`src/rtl/kbd_pkg.sv`:
```
// Shared types and constants for the keyboard event controller: prefix FSM
// states, set-2 scan codes and the ASCII control characters it emits.
package kbd_pkg;

  typedef enum logic [1:0] {
    ST_IDLE,
    ST_BRK,
    ST_EXT,
    ST_EXT_BRK
  } kbd_state_t;

  localparam logic [7:0] SC_BREAK  = 8'hF0;
  localparam logic [7:0] SC_EXT    = 8'hE0;
  localparam logic [7:0] SC_LSHIFT = 8'h12;
  localparam logic [7:0] SC_RSHIFT = 8'h59;
  localparam logic [7:0] SC_ENTER  = 8'h5A;
  localparam logic [7:0] SC_SPACE  = 8'h29;
  localparam logic [7:0] SC_BKSP   = 8'h66;

  localparam logic [7:0] ASCII_CR = 8'h0D;
  localparam logic [7:0] ASCII_SP = 8'h20;
  localparam logic [7:0] ASCII_BS = 8'h08;

  function automatic logic is_shift(input logic [7:0] c);
    return (c == SC_LSHIFT) || (c == SC_RSHIFT);
  endfunction

endpackage

```
`src/rtl/kbd_scan2ascii.sv`:
```
// Combinational set-2 scan code to ASCII translation; letters are uppercased
// while shift is high, everything unmapped yields 8'h00.
module kbd_scan2ascii
  import kbd_pkg::*;
(
  input  logic [7:0] code,
  input  logic       shift,
  output logic [7:0] ascii
);

  logic [7:0] lower;

  always_comb begin
    lower = 8'h00;
    case (code)
      8'h1C: lower = "a";
      8'h32: lower = "b";
      8'h21: lower = "c";
      8'h23: lower = "d";
      8'h24: lower = "e";
      8'h2B: lower = "f";
      8'h34: lower = "g";
      8'h33: lower = "h";
      8'h43: lower = "i";
      8'h3B: lower = "j";
      8'h42: lower = "k";
      8'h4B: lower = "l";
      8'h3A: lower = "m";
      8'h31: lower = "n";
      8'h44: lower = "o";
      8'h4D: lower = "p";
      8'h15: lower = "q";
      8'h2D: lower = "r";
      8'h1B: lower = "s";
      8'h2C: lower = "t";
      8'h3C: lower = "u";
      8'h2A: lower = "v";
      8'h1D: lower = "w";
      8'h22: lower = "x";
      8'h35: lower = "y";
      8'h1A: lower = "z";
      8'h45: lower = "0";
      8'h16: lower = "1";
      8'h1E: lower = "2";
      8'h26: lower = "3";
      8'h25: lower = "4";
      8'h2E: lower = "5";
      8'h36: lower = "6";
      8'h3D: lower = "7";
      8'h3E: lower = "8";
      8'h46: lower = "9";
      SC_ENTER: lower = ASCII_CR;
      SC_SPACE: lower = ASCII_SP;
      SC_BKSP:  lower = ASCII_BS;
      default:  lower = 8'h00;
    endcase
  end

  assign ascii = (shift && lower >= "a" && lower <= "z") ? lower - 8'h20 : lower;

endmodule

```
`src/rtl/kbd_event_ctrl.sv`:
```
// Keyboard event controller: make/break/extended prefix FSM with timeout,
// typematic suppression, ASCII translation and an event FIFO.
// Optional Shift tracking is enabled by defining KBD_SHIFT_EN.
module kbd_event_ctrl
  import kbd_pkg::*;
#(
  parameter int FIFO_DEPTH  = 8,
  parameter int TIMEOUT_CYC = 2000000
) (
  input  logic                        clk,
  input  logic                        rst,
  input  logic                        code_valid,
  input  logic [7:0]                  code,
  output logic                        evt_valid,
  input  logic                        evt_ready,
  output logic [7:0]                  evt_ascii,
  input  logic                        clr_ovf,
  output logic                        ovf,
  output logic                        shift_held,
  output logic [$clog2(FIFO_DEPTH):0] fifo_level
);

  localparam int AW = $clog2(FIFO_DEPTH);
  localparam int CW = $clog2(TIMEOUT_CYC + 1);
  localparam int TO_LAST_I = TIMEOUT_CYC - 1;
  localparam logic [CW-1:0] TO_LAST = TO_LAST_I[CW-1:0];
  localparam logic [AW:0] FULL_LVL = FIFO_DEPTH[AW:0];

  kbd_state_t    state, state_nxt;
  logic [CW-1:0] to_cnt;
  logic          timeout;
  logic [7:0]    last_make;
  logic          shift_q;
  logic          is_sh;
  logic [7:0]    xl_ascii;

  logic lm_load, lm_clear, sh_set, sh_clr, push_req;

  logic [7:0]    mem [FIFO_DEPTH];
  logic [AW-1:0] wr_ptr, rd_ptr;
  logic [AW:0]   level;
  logic          full, pop, push;

`ifdef KBD_SHIFT_EN
  assign is_sh = is_shift(code);
`else
  assign is_sh = 1'b0;
`endif

  kbd_scan2ascii u_xlate (
    .code  (code),
    .shift (shift_q),
    .ascii (xl_ascii)
  );

  // A byte arriving on the final timeout cycle is still decoded in its prefix state.
  assign timeout = (state != ST_IDLE) && !code_valid && (to_cnt == TO_LAST);

  always_ff @(posedge clk or negedge rst) begin
    if (!rst) state <= ST_IDLE;
    else      state <= state_nxt;
  end

  always_comb begin
    state_nxt = state;
    case (state)
      ST_IDLE: begin
        if (code_valid) begin
          if (code == SC_BREAK)    state_nxt = ST_BRK;
          else if (code == SC_EXT) state_nxt = ST_EXT;
        end
      end
      ST_BRK:     if (code_valid) state_nxt = ST_IDLE;
      ST_EXT:     if (code_valid) state_nxt = (code == SC_BREAK) ? ST_EXT_BRK : ST_IDLE;
      ST_EXT_BRK: if (code_valid) state_nxt = ST_IDLE;
      default:    state_nxt = ST_IDLE;
    endcase
    if (timeout) state_nxt = ST_IDLE;
  end

  always_comb begin
    lm_load  = 1'b0;
    lm_clear = 1'b0;
    sh_set   = 1'b0;
    sh_clr   = 1'b0;
    push_req = 1'b0;
    if (code_valid) begin
      case (state)
        ST_IDLE: begin
          if (code != SC_BREAK && code != SC_EXT) begin
            if (is_sh) begin
              sh_set  = 1'b1;
              lm_load = 1'b1;
            end else if (code != last_make) begin
              lm_load  = 1'b1;
              push_req = (xl_ascii != 8'h00);
            end
          end
        end
        ST_BRK: begin
          lm_clear = (code == last_make);
          sh_clr   = is_sh;
        end
        default: ;
      endcase
    end
  end

  always_ff @(posedge clk or negedge rst) begin
    if (!rst) begin
      to_cnt    <= '0;
      last_make <= 8'h00;
      shift_q   <= 1'b0;
    end else begin
      if (state_nxt == ST_IDLE || state_nxt != state) to_cnt <= '0;
      else                                            to_cnt <= to_cnt + 1'b1;
      if (lm_load)       last_make <= code;
      else if (lm_clear) last_make <= 8'h00;
      if (sh_set)      shift_q <= 1'b1;
      else if (sh_clr) shift_q <= 1'b0;
    end
  end

  // A full FIFO still accepts a push when the head leaves in the same cycle.
  assign full = (level == FULL_LVL);
  assign pop  = evt_valid && evt_ready;
  assign push = push_req && (!full || pop);

  always_ff @(posedge clk or negedge rst) begin
    if (!rst) begin
      wr_ptr <= '0;
      rd_ptr <= '0;
      level  <= '0;
      ovf    <= 1'b0;
    end else begin
      if (push) wr_ptr <= wr_ptr + 1'b1;
      if (pop)  rd_ptr <= rd_ptr + 1'b1;
      case ({push, pop})
        2'b10:   level <= level + 1'b1;
        2'b01:   level <= level - 1'b1;
        default: level <= level;
      endcase
      if (push_req && !push) ovf <= 1'b1;
      else if (clr_ovf)      ovf <= 1'b0;
    end
  end

  always_ff @(posedge clk) begin
    if (push) mem[wr_ptr] <= xl_ascii;
  end

  assign evt_valid  = (level != '0);
  assign evt_ascii  = evt_valid ? mem[rd_ptr] : 8'h00;
  assign fifo_level = level;
  assign shift_held = shift_q;

endmodule

```
`config.mk`:
```
export PLATFORM = asap7
export DESIGN_NAME = kbd_event_ctrl
export DESIGN_NICKNAME = d
export VERILOG_FILES = /design/src/rtl/kbd_pkg.sv /design/src/rtl/kbd_scan2ascii.sv /design/src/rtl/kbd_event_ctrl.sv
export SDC_FILE = /design/constraint.sdc
export NUM_CORES = 1
export LEC_CHECK = 0
export ABC_AREA = 1
export BUFFER_PORTS_ARGS = -buffer_cell BUFx2_ASAP7_75t_R
export CORE_MARGIN = 0.5
export CORE_UTILIZATION = 55
export CORNER = BC
export DETAILED_ROUTE_END_ITERATION = 12
export PLACE_DENSITY_LB_ADDON = 0.25
export SYNTH_ARGS = -nofsm -noshare
export SYNTH_HDL_FRONTEND = slang
export SYNTH_HIERARCHICAL = 1
export SYNTH_MINIMUM_KEEP_SIZE = 0
export SYNTH_SLANG_ARGS = --single-unit
export TNS_END_PERCENT = 100
```
`constraint.sdc`:
```
# times in ps, capacitances in fF
create_clock -name clk -period 710 [get_ports clk]
set_input_delay 106.5 -clock clk [delete_from_list [all_inputs] [get_ports clk]]
set_output_delay 106.5 -clock clk [all_outputs]
set_load 2 [all_outputs]
```
==> results of run 1 <==
power by group:
group | internal, W | leakage (nW) | switching, W | total [W]
Clock | 0.0000400 | 1.32 | 0.0000883 | 0.000128
Sequential | 0.000335 | 14.6 | 0.0000713 | 0.000406
Combinational | 0.000215 | 37.2 | 0.000240 | 0.000456
worst paths after layout:
path,start,end,depth (start not counted),slack (ps)
worst max-delay path,rd_ptr[0],evt_ascii[4],7,206
min in group asynchronous,rst,to_cnt[16],1,75
worst min-delay path,ovf,ovf,1,41
worst max register to register,state[1],mem[7][1],10,412
worst min register to register,ovf,ovf,1,41
max in group asynchronous,rst,rd_ptr[2],1,605
stage by stage:
step	hold WS (ps)	power, W	instances	worst slack [ps]
3_3_place_gp	39.3	0.000863	893	200
3_5_place_dp	39.9	0.000869	893	191
6_report	41.0	0.000990	909	206
4_1_cts	40.9	0.000992	909	207
5_1_grt	41.8	0.00102	909	186
2_1_floorplan	37.8	0.000808	803	298
state kept, by name (all words and copies together), names as in the netlist:
signal and flops:
state 2, ovf 1, mem 64, last_make 8
to_cnt 21, wr_ptr 3, rd_ptr 3, fifo_level 4
routing by layer:
layer,vias up,GRT usage [%]
M7,-,0
M1,2537,-
M2,3580,26.3
M3,329,22.1
M5,0,2.17
M6,0,0
M4,23,1.95
logic make-up after synthesis:
logic type / share of synthesized area [%]
buffers and inverters: 8.80
AO/OA/AOI/OAI: 26.9
XOR/XNOR: 4.15
flip-flops: 35.6
other: 0.135
adder cells (fa/ha/maj): 0.210
AND/OR/NAND/NOR: 24.2
worst max-delay path, cell delays in order, from the launching register on:
cell         delay, ps
DFFASRHQNx1        109
INVx1               79
NOR2x1              54
INVx1               24
OA21x2              22
OAI21x1             10
OA211x2             26
BUFx2               16
cells in the mapped netlist, types with 13 or more instances:
cell	count	area (sq um)
AO21x1	72	6.30
BUFx2	16	1.17
AO221x1	13	1.90
XOR2x2	16	2.57
AND2x2	16	1.40
OA21x2	25	2.55
DFFASRHQNx1	42	15.9
AOI21x1	33	3.85
AND3x1	32	2.80
NAND2x2	18	2.62
DFFHQNx1	64	18.7
NOR2x1	60	5.25
NAND2x1	87	7.61
INVx1	102	4.46
OAI21x1	77	8.98
final cells by class:
| type | count | area, sq um | share of cell area, % |
|---|---|---|---|
| multi-input cells | 508 | 53.9 | 52.8 |
| flip-flops and latches | 106 | 34.6 | 33.8 |
| inverters | 110 | 5.02 | 4.91 |
| well taps | 98 | 2.86 | 2.80 |
| tie cells | 45 | 1.97 | 1.93 |
| repair buffers | 26 | 1.90 | 1.86 |
| clock inverters | 7 | 0.991 | 0.970 |
| clock buffers | 9 | 0.919 | 0.899 |
==> flow_summary.ini, run 1 <==
[floorplanning]
io_pins = 28
die_y_um = 14.3
placementRows = 49
die_area_sq_um = 204
die_x_um = 14.3
coreArea_sq_um = 175
start_util_pct = 55.5

[clock_network]
cts_tree = done
cts_buffer_depth = 2
cts.clk_slew.worst_paths_ps = 25
clock_latency_ps = 52
cts_resized = 0
cts_sinks = 106
h-tree-depth = 3
hold_buffers = 0
post-cts-setup-buffers = 0
cts_root_buf = BUFx4
cts_buffers = 9

[global_route]
grt_max_degree = 43
overflow = 0
grtUsageTotal_pct = 10.8
grt_pass1_vias = 6083
grt_pass1_wl_um = 2900

[place]
gp_congestion = 0.554
place_hpwl_um = 1300
portBuffers = 26
post_dp_cell_area_sq_um = 100

[detailed_routing]
routed_via_density = 7.12
firstDrtPassIters = 4
drtIter0Drc = 193
drc = 0
wl_um = 1760
vias = 6469
wl_m2_um = 688
antenna_left = 0
routed-wl-m4_um = 148
wl_m3_um = 896
highest_layer = M5
wl_per_cell_um = 1.93

[timing]
maxSlewViolCount = 0
fin_crit_ps = 504
fin_skew_ps = 4.40
relSlewSlack_pct = 48.2
period_share_pct = 71.0
hold_viol_final = 0
rsz0062_at_grt = no
tns_ps = 0
fmax_mhz = 1980
tightest_slew_ps = 166
setup_viol = 0

[power_and_ir_drop]
leakagePower_nw = 53.2
ir_drop_mv = 2.43
p_per_area_mw_per_mm2 = 9690

[outcome]
status = finished, final reports clean

[cells_and_area]
final_util_pct = 58.4
fin_area_sq_um = 102
area_growth_pct = 5.10
drive_above_1_share_pct = 18.7
layout_commonest_cell = INVx1
fillerInstances = 922
final_cell_mix = 102 x INVx1, 87 x NAND2x1, 77 x OAI21x1
nets = 820
n_antenna_cell = 0

[synth]
seq_area_frac_synth_pct = 35.6
syn_area_sq_um = 97.2
synth_cell_types = 39
synth_ff_type = DFFHQNx1
synth_seq_cells = 106
synth_area_per_cell_sq_um = 0.128
synthArstFlopShare_pct = 39.6
netlist_instances = 761
yosysWarnings = 33

[setup_path]
cp_data_required_time_ps = 604
end_kind = primary output
start_kind = register
crit_arrival_ps = 398
crit_type = reg -> out
critPathMaxFanout = 27

[hold_path]
hp-class = reg -> reg

[run]
drv_cap = 0
Note: power is estimated with default switching activity, not from simulation.
==> inputs of run 2 (changes only) <==
--- a/config.mk
+++ b/config.mk
@@ -5,7 +5,7 @@
 export SDC_FILE = /design/constraint.sdc
 export NUM_CORES = 1
 export LEC_CHECK = 0
-export ABC_AREA = 1
+export ABC_AREA = 0
 export BUFFER_PORTS_ARGS = -buffer_cell BUFx2_ASAP7_75t_R
 export CORE_MARGIN = 0.5
 export CORE_UTILIZATION = 55
==> constraint.sdc (replaced) <==
# times in ps, capacitances in fF
create_clock -name clk -period 490 [get_ports clk]
set_input_delay 73.5 -clock clk [delete_from_list [all_inputs] [get_ports clk]]
set_output_delay 73.5 -clock clk [all_outputs]
set_load 2 [all_outputs]
==> run 2 against run 1 <==
Net effect: clock power grew 29%; worst setup slack lost 120 ps; synthesized area shrank 8.4%; global-route usage shrank 0.36 points; register-to-register slack lost 210 ps; combinational power grew 49%; critical path type is now in -> reg; sequential cell count is the same.
==> flow_summary.ini, run 2 <==
[setup_path]
crit_arrival_ps = 442
crit_type = in -> reg
path_cells = BUFx2, INVx1, AND2x2, AO32x1, AO221x1, OA211x2, OR4x1, OA221x2, OA21x2, NOR2x1, FAx1, INVx1, AND3x1, AO32x1, XNOR2x2
start_kind = input pin
cp_data_required_time_ps = 527
critPathMaxFanout = 22
critPathSlowestCell = INVx1
cpPeakStageDelay_ps = 36
end_kind = register

[cells_and_area]
final_cell_mix = 87 x NAND2x1, 68 x INVx1, 64 x DFFHQNx1
drive_above_1_share_pct = 27.7
largest_register_ffs = 64
biggestRegsByFlops = mem (64), to_cnt (21), last_make (8)
fillerInstances = 808
n_antenna_cell = 0
nets = 739
regMostFlops = mem
final_cells = 822
final_util_pct = 59.7
area_growth_pct = 5.07
layout_commonest_cell = NAND2x1

[clock_network]
cts_buffers = 9
cts_root_buf = BUFx4
cts_resized = 0
hold_buffers = 0
clock_latency_ps = 50
cts_sinks = 106
cts_buffer_depth = 2
cts_tree = done
post-cts-setup-buffers = 0
cts.clk_slew.worst_paths_ps = 23
h-tree-depth = 3

[global_route]
grt_max_degree = 65
overflow = 0
grtUsageTotal_pct = 10.4
grt_pass1_vias = 5572
grt_pass1_wl_um = 2610

[power_and_ir_drop]
p_per_area_mw_per_mm2 = 15700
leakagePower_nw = 50.9
p_seq_share_pct = 42.6
combPwrFrac_pct = 46.2
internal-power_w = 0.000953
clockPowerShare_pct = 11.2
ir_drop_mv = 3.69
net-switching-power_w = 0.000521
p_sw_share_pct = 35.3

[run]
drv_cap = 0

[place]
dp_slack_ps = 38.3
place_inst = 806
gp_congestion = 0.548
portBuffers = 26
place_hpwl_um = 1070

[detailed_routing]
routed_via_density = 7.35
antenna_left = 0
routed-wl-m4_um = 134
drc = 0
wl_per_cell_um = 1.92
wl_m2_um = 604
highest_layer = M5
wl_m3_um = 808
vias = 6045
drtIter0Drc = 174
firstDrtPassIters = 3
wl_um = 1580

[floorplanning]
coreArea_sq_um = 157
die_area_sq_um = 188
die_y_um = 13.7
placementRows = 46
die_x_um = 13.7
io_pins = 28
start_util_pct = 56.8

[synth]
netlist_instances = 690
synth_seq_cells = 106
syn_area_sq_um = 89.1
synth_top_area_cell = DFFHQNx1
yosysMostFrequentCell = NAND2x1
yosys.area.top_type_share_pct = 20.9
synth_area_per_cell_sq_um = 0.129
yosys-top-cells-area = DFFHQNx1 21%, DFFASRHQNx1 18%, NAND2x1 8.5%
yosysWarnings = 33
synthArstFlopShare_pct = 39.6
yosys-top-cells-count = 87 x NAND2x1, 68 x INVx1, 64 x DFFHQNx1
synth_ff_type = DFFHQNx1
seq_area_frac_synth_pct = 38.8
synth_cell_types = 37

[timing]
relSlewSlack_pct = 43.0
fmax_mhz = 2470
rsz0062_at_grt = no
fin_crit_ps = 405
hold_viol_final = 0
tightest_slew_ps = 182
period_share_pct = 82.7
maxSlewViolCount = 0
setup_viol = 0
tns_ps = 0
whs_ps = 24.7
fin_skew_ps = 4.45
worst_slack_ps = 84.5

[hold_path]
hp-class = in -> reg

[outcome]
status = finished, final reports clean
## run 2: cell types whose count changed after synthesis, sizes merged, moves of 10 or more
cell   delta
OA21     +26
OR3      +31
AOI21    -29
BUF      +20
AO21     -22
NAND2    -17
OR2      +10
INV      -42
OA211    +32
XOR2     -10
NOR2     -27
OAI21    -67
## run 2: path summary, 6_finish.rpt
path	end	slack, ps	depth (start not counted)	from
min in group asynchronous	to_cnt[17]	47	1	rst
max reg2reg	to_cnt[11]	202	6	to_cnt[0]
max in group asynchronous	rd_ptr[1]	415	1	rst
max	fifo_level[2]	85	15	code[0]
min reg2reg	ovf	40	1	ovf
min	ovf	25	2	clr_ovf
## run 2: per-layer routing
layer  global-route usage (%)  vias to the layer above
M5                       2.52                        0
M2                       24.4                     3350
M1                          -                     2373
M4                       2.15                       27
M7                          0                        -
M6                          0                        0
M3                       21.6                      295
## run 2: metrics by stage
stage                     power, W  instance area (sq um)
after global placement     0.00131                   92.1
final                      0.00147                   93.6
after global routing       0.00152                   93.6
after CTS                  0.00147                   93.6
after floorplan            0.00123                   90.9
after detailed placement   0.00132                   92.1
## run 2: cell families (layout without fill, tap and decap cells)
kind of cell | Yosys count | after routing | share of synthesized area [%]
AND/OR/NAND/NOR | 249 | 249 | 25.9
flip-flops | 106 | 106 | 38.8
buffers and inverters | 122 | 120 | 8.10
other | 3 | 45 | 0.147
adder cells (fa/ha/maj) | 1 | 1 | 0.229
AO/OA/AOI/OAI | 187 | 187 | 22.8
XOR/XNOR | 22 | 22 | 3.96
## run 2: layout make-up
cell class	count	area, sq um	area share (%)
inverters	68	2.97	3.18
clock buffers	12	1.14	1.21
repair buffers	36	2.77	2.96
clock inverters	4	0.335	0.358
multi-input cells	459	47.2	50.4
tie cells	45	1.97	2.10
well taps	92	2.68	2.87
flip-flops and latches	106	34.6	36.9
## run 2: critical path: cells and delay by family
family / cells / cell delay, ps
AO/OA/AOI/OAI: 6 / 146
AND/OR/NAND/NOR: 4 / 94
buffers and inverters: 3 / 78
XOR/XNOR: 1 / 21
adder cells (fa/ha/maj): 1 / 21
## run 2: power groups by stage
stage | Combinational (W) | Sequential, W | Clock, W
2_1_floorplan | 0.000626 | 0.000605 | 0
3_3_place_gp | 0.000671 | 0.000637 | 0
3_5_place_dp | 0.000678 | 0.000640 | 0
4_1_cts | 0.000680 | 0.000628 | 0.000167
5_1_grt | 0.000712 | 0.000637 | 0.000176
6_report | 0.000681 | 0.000628 | 0.000165
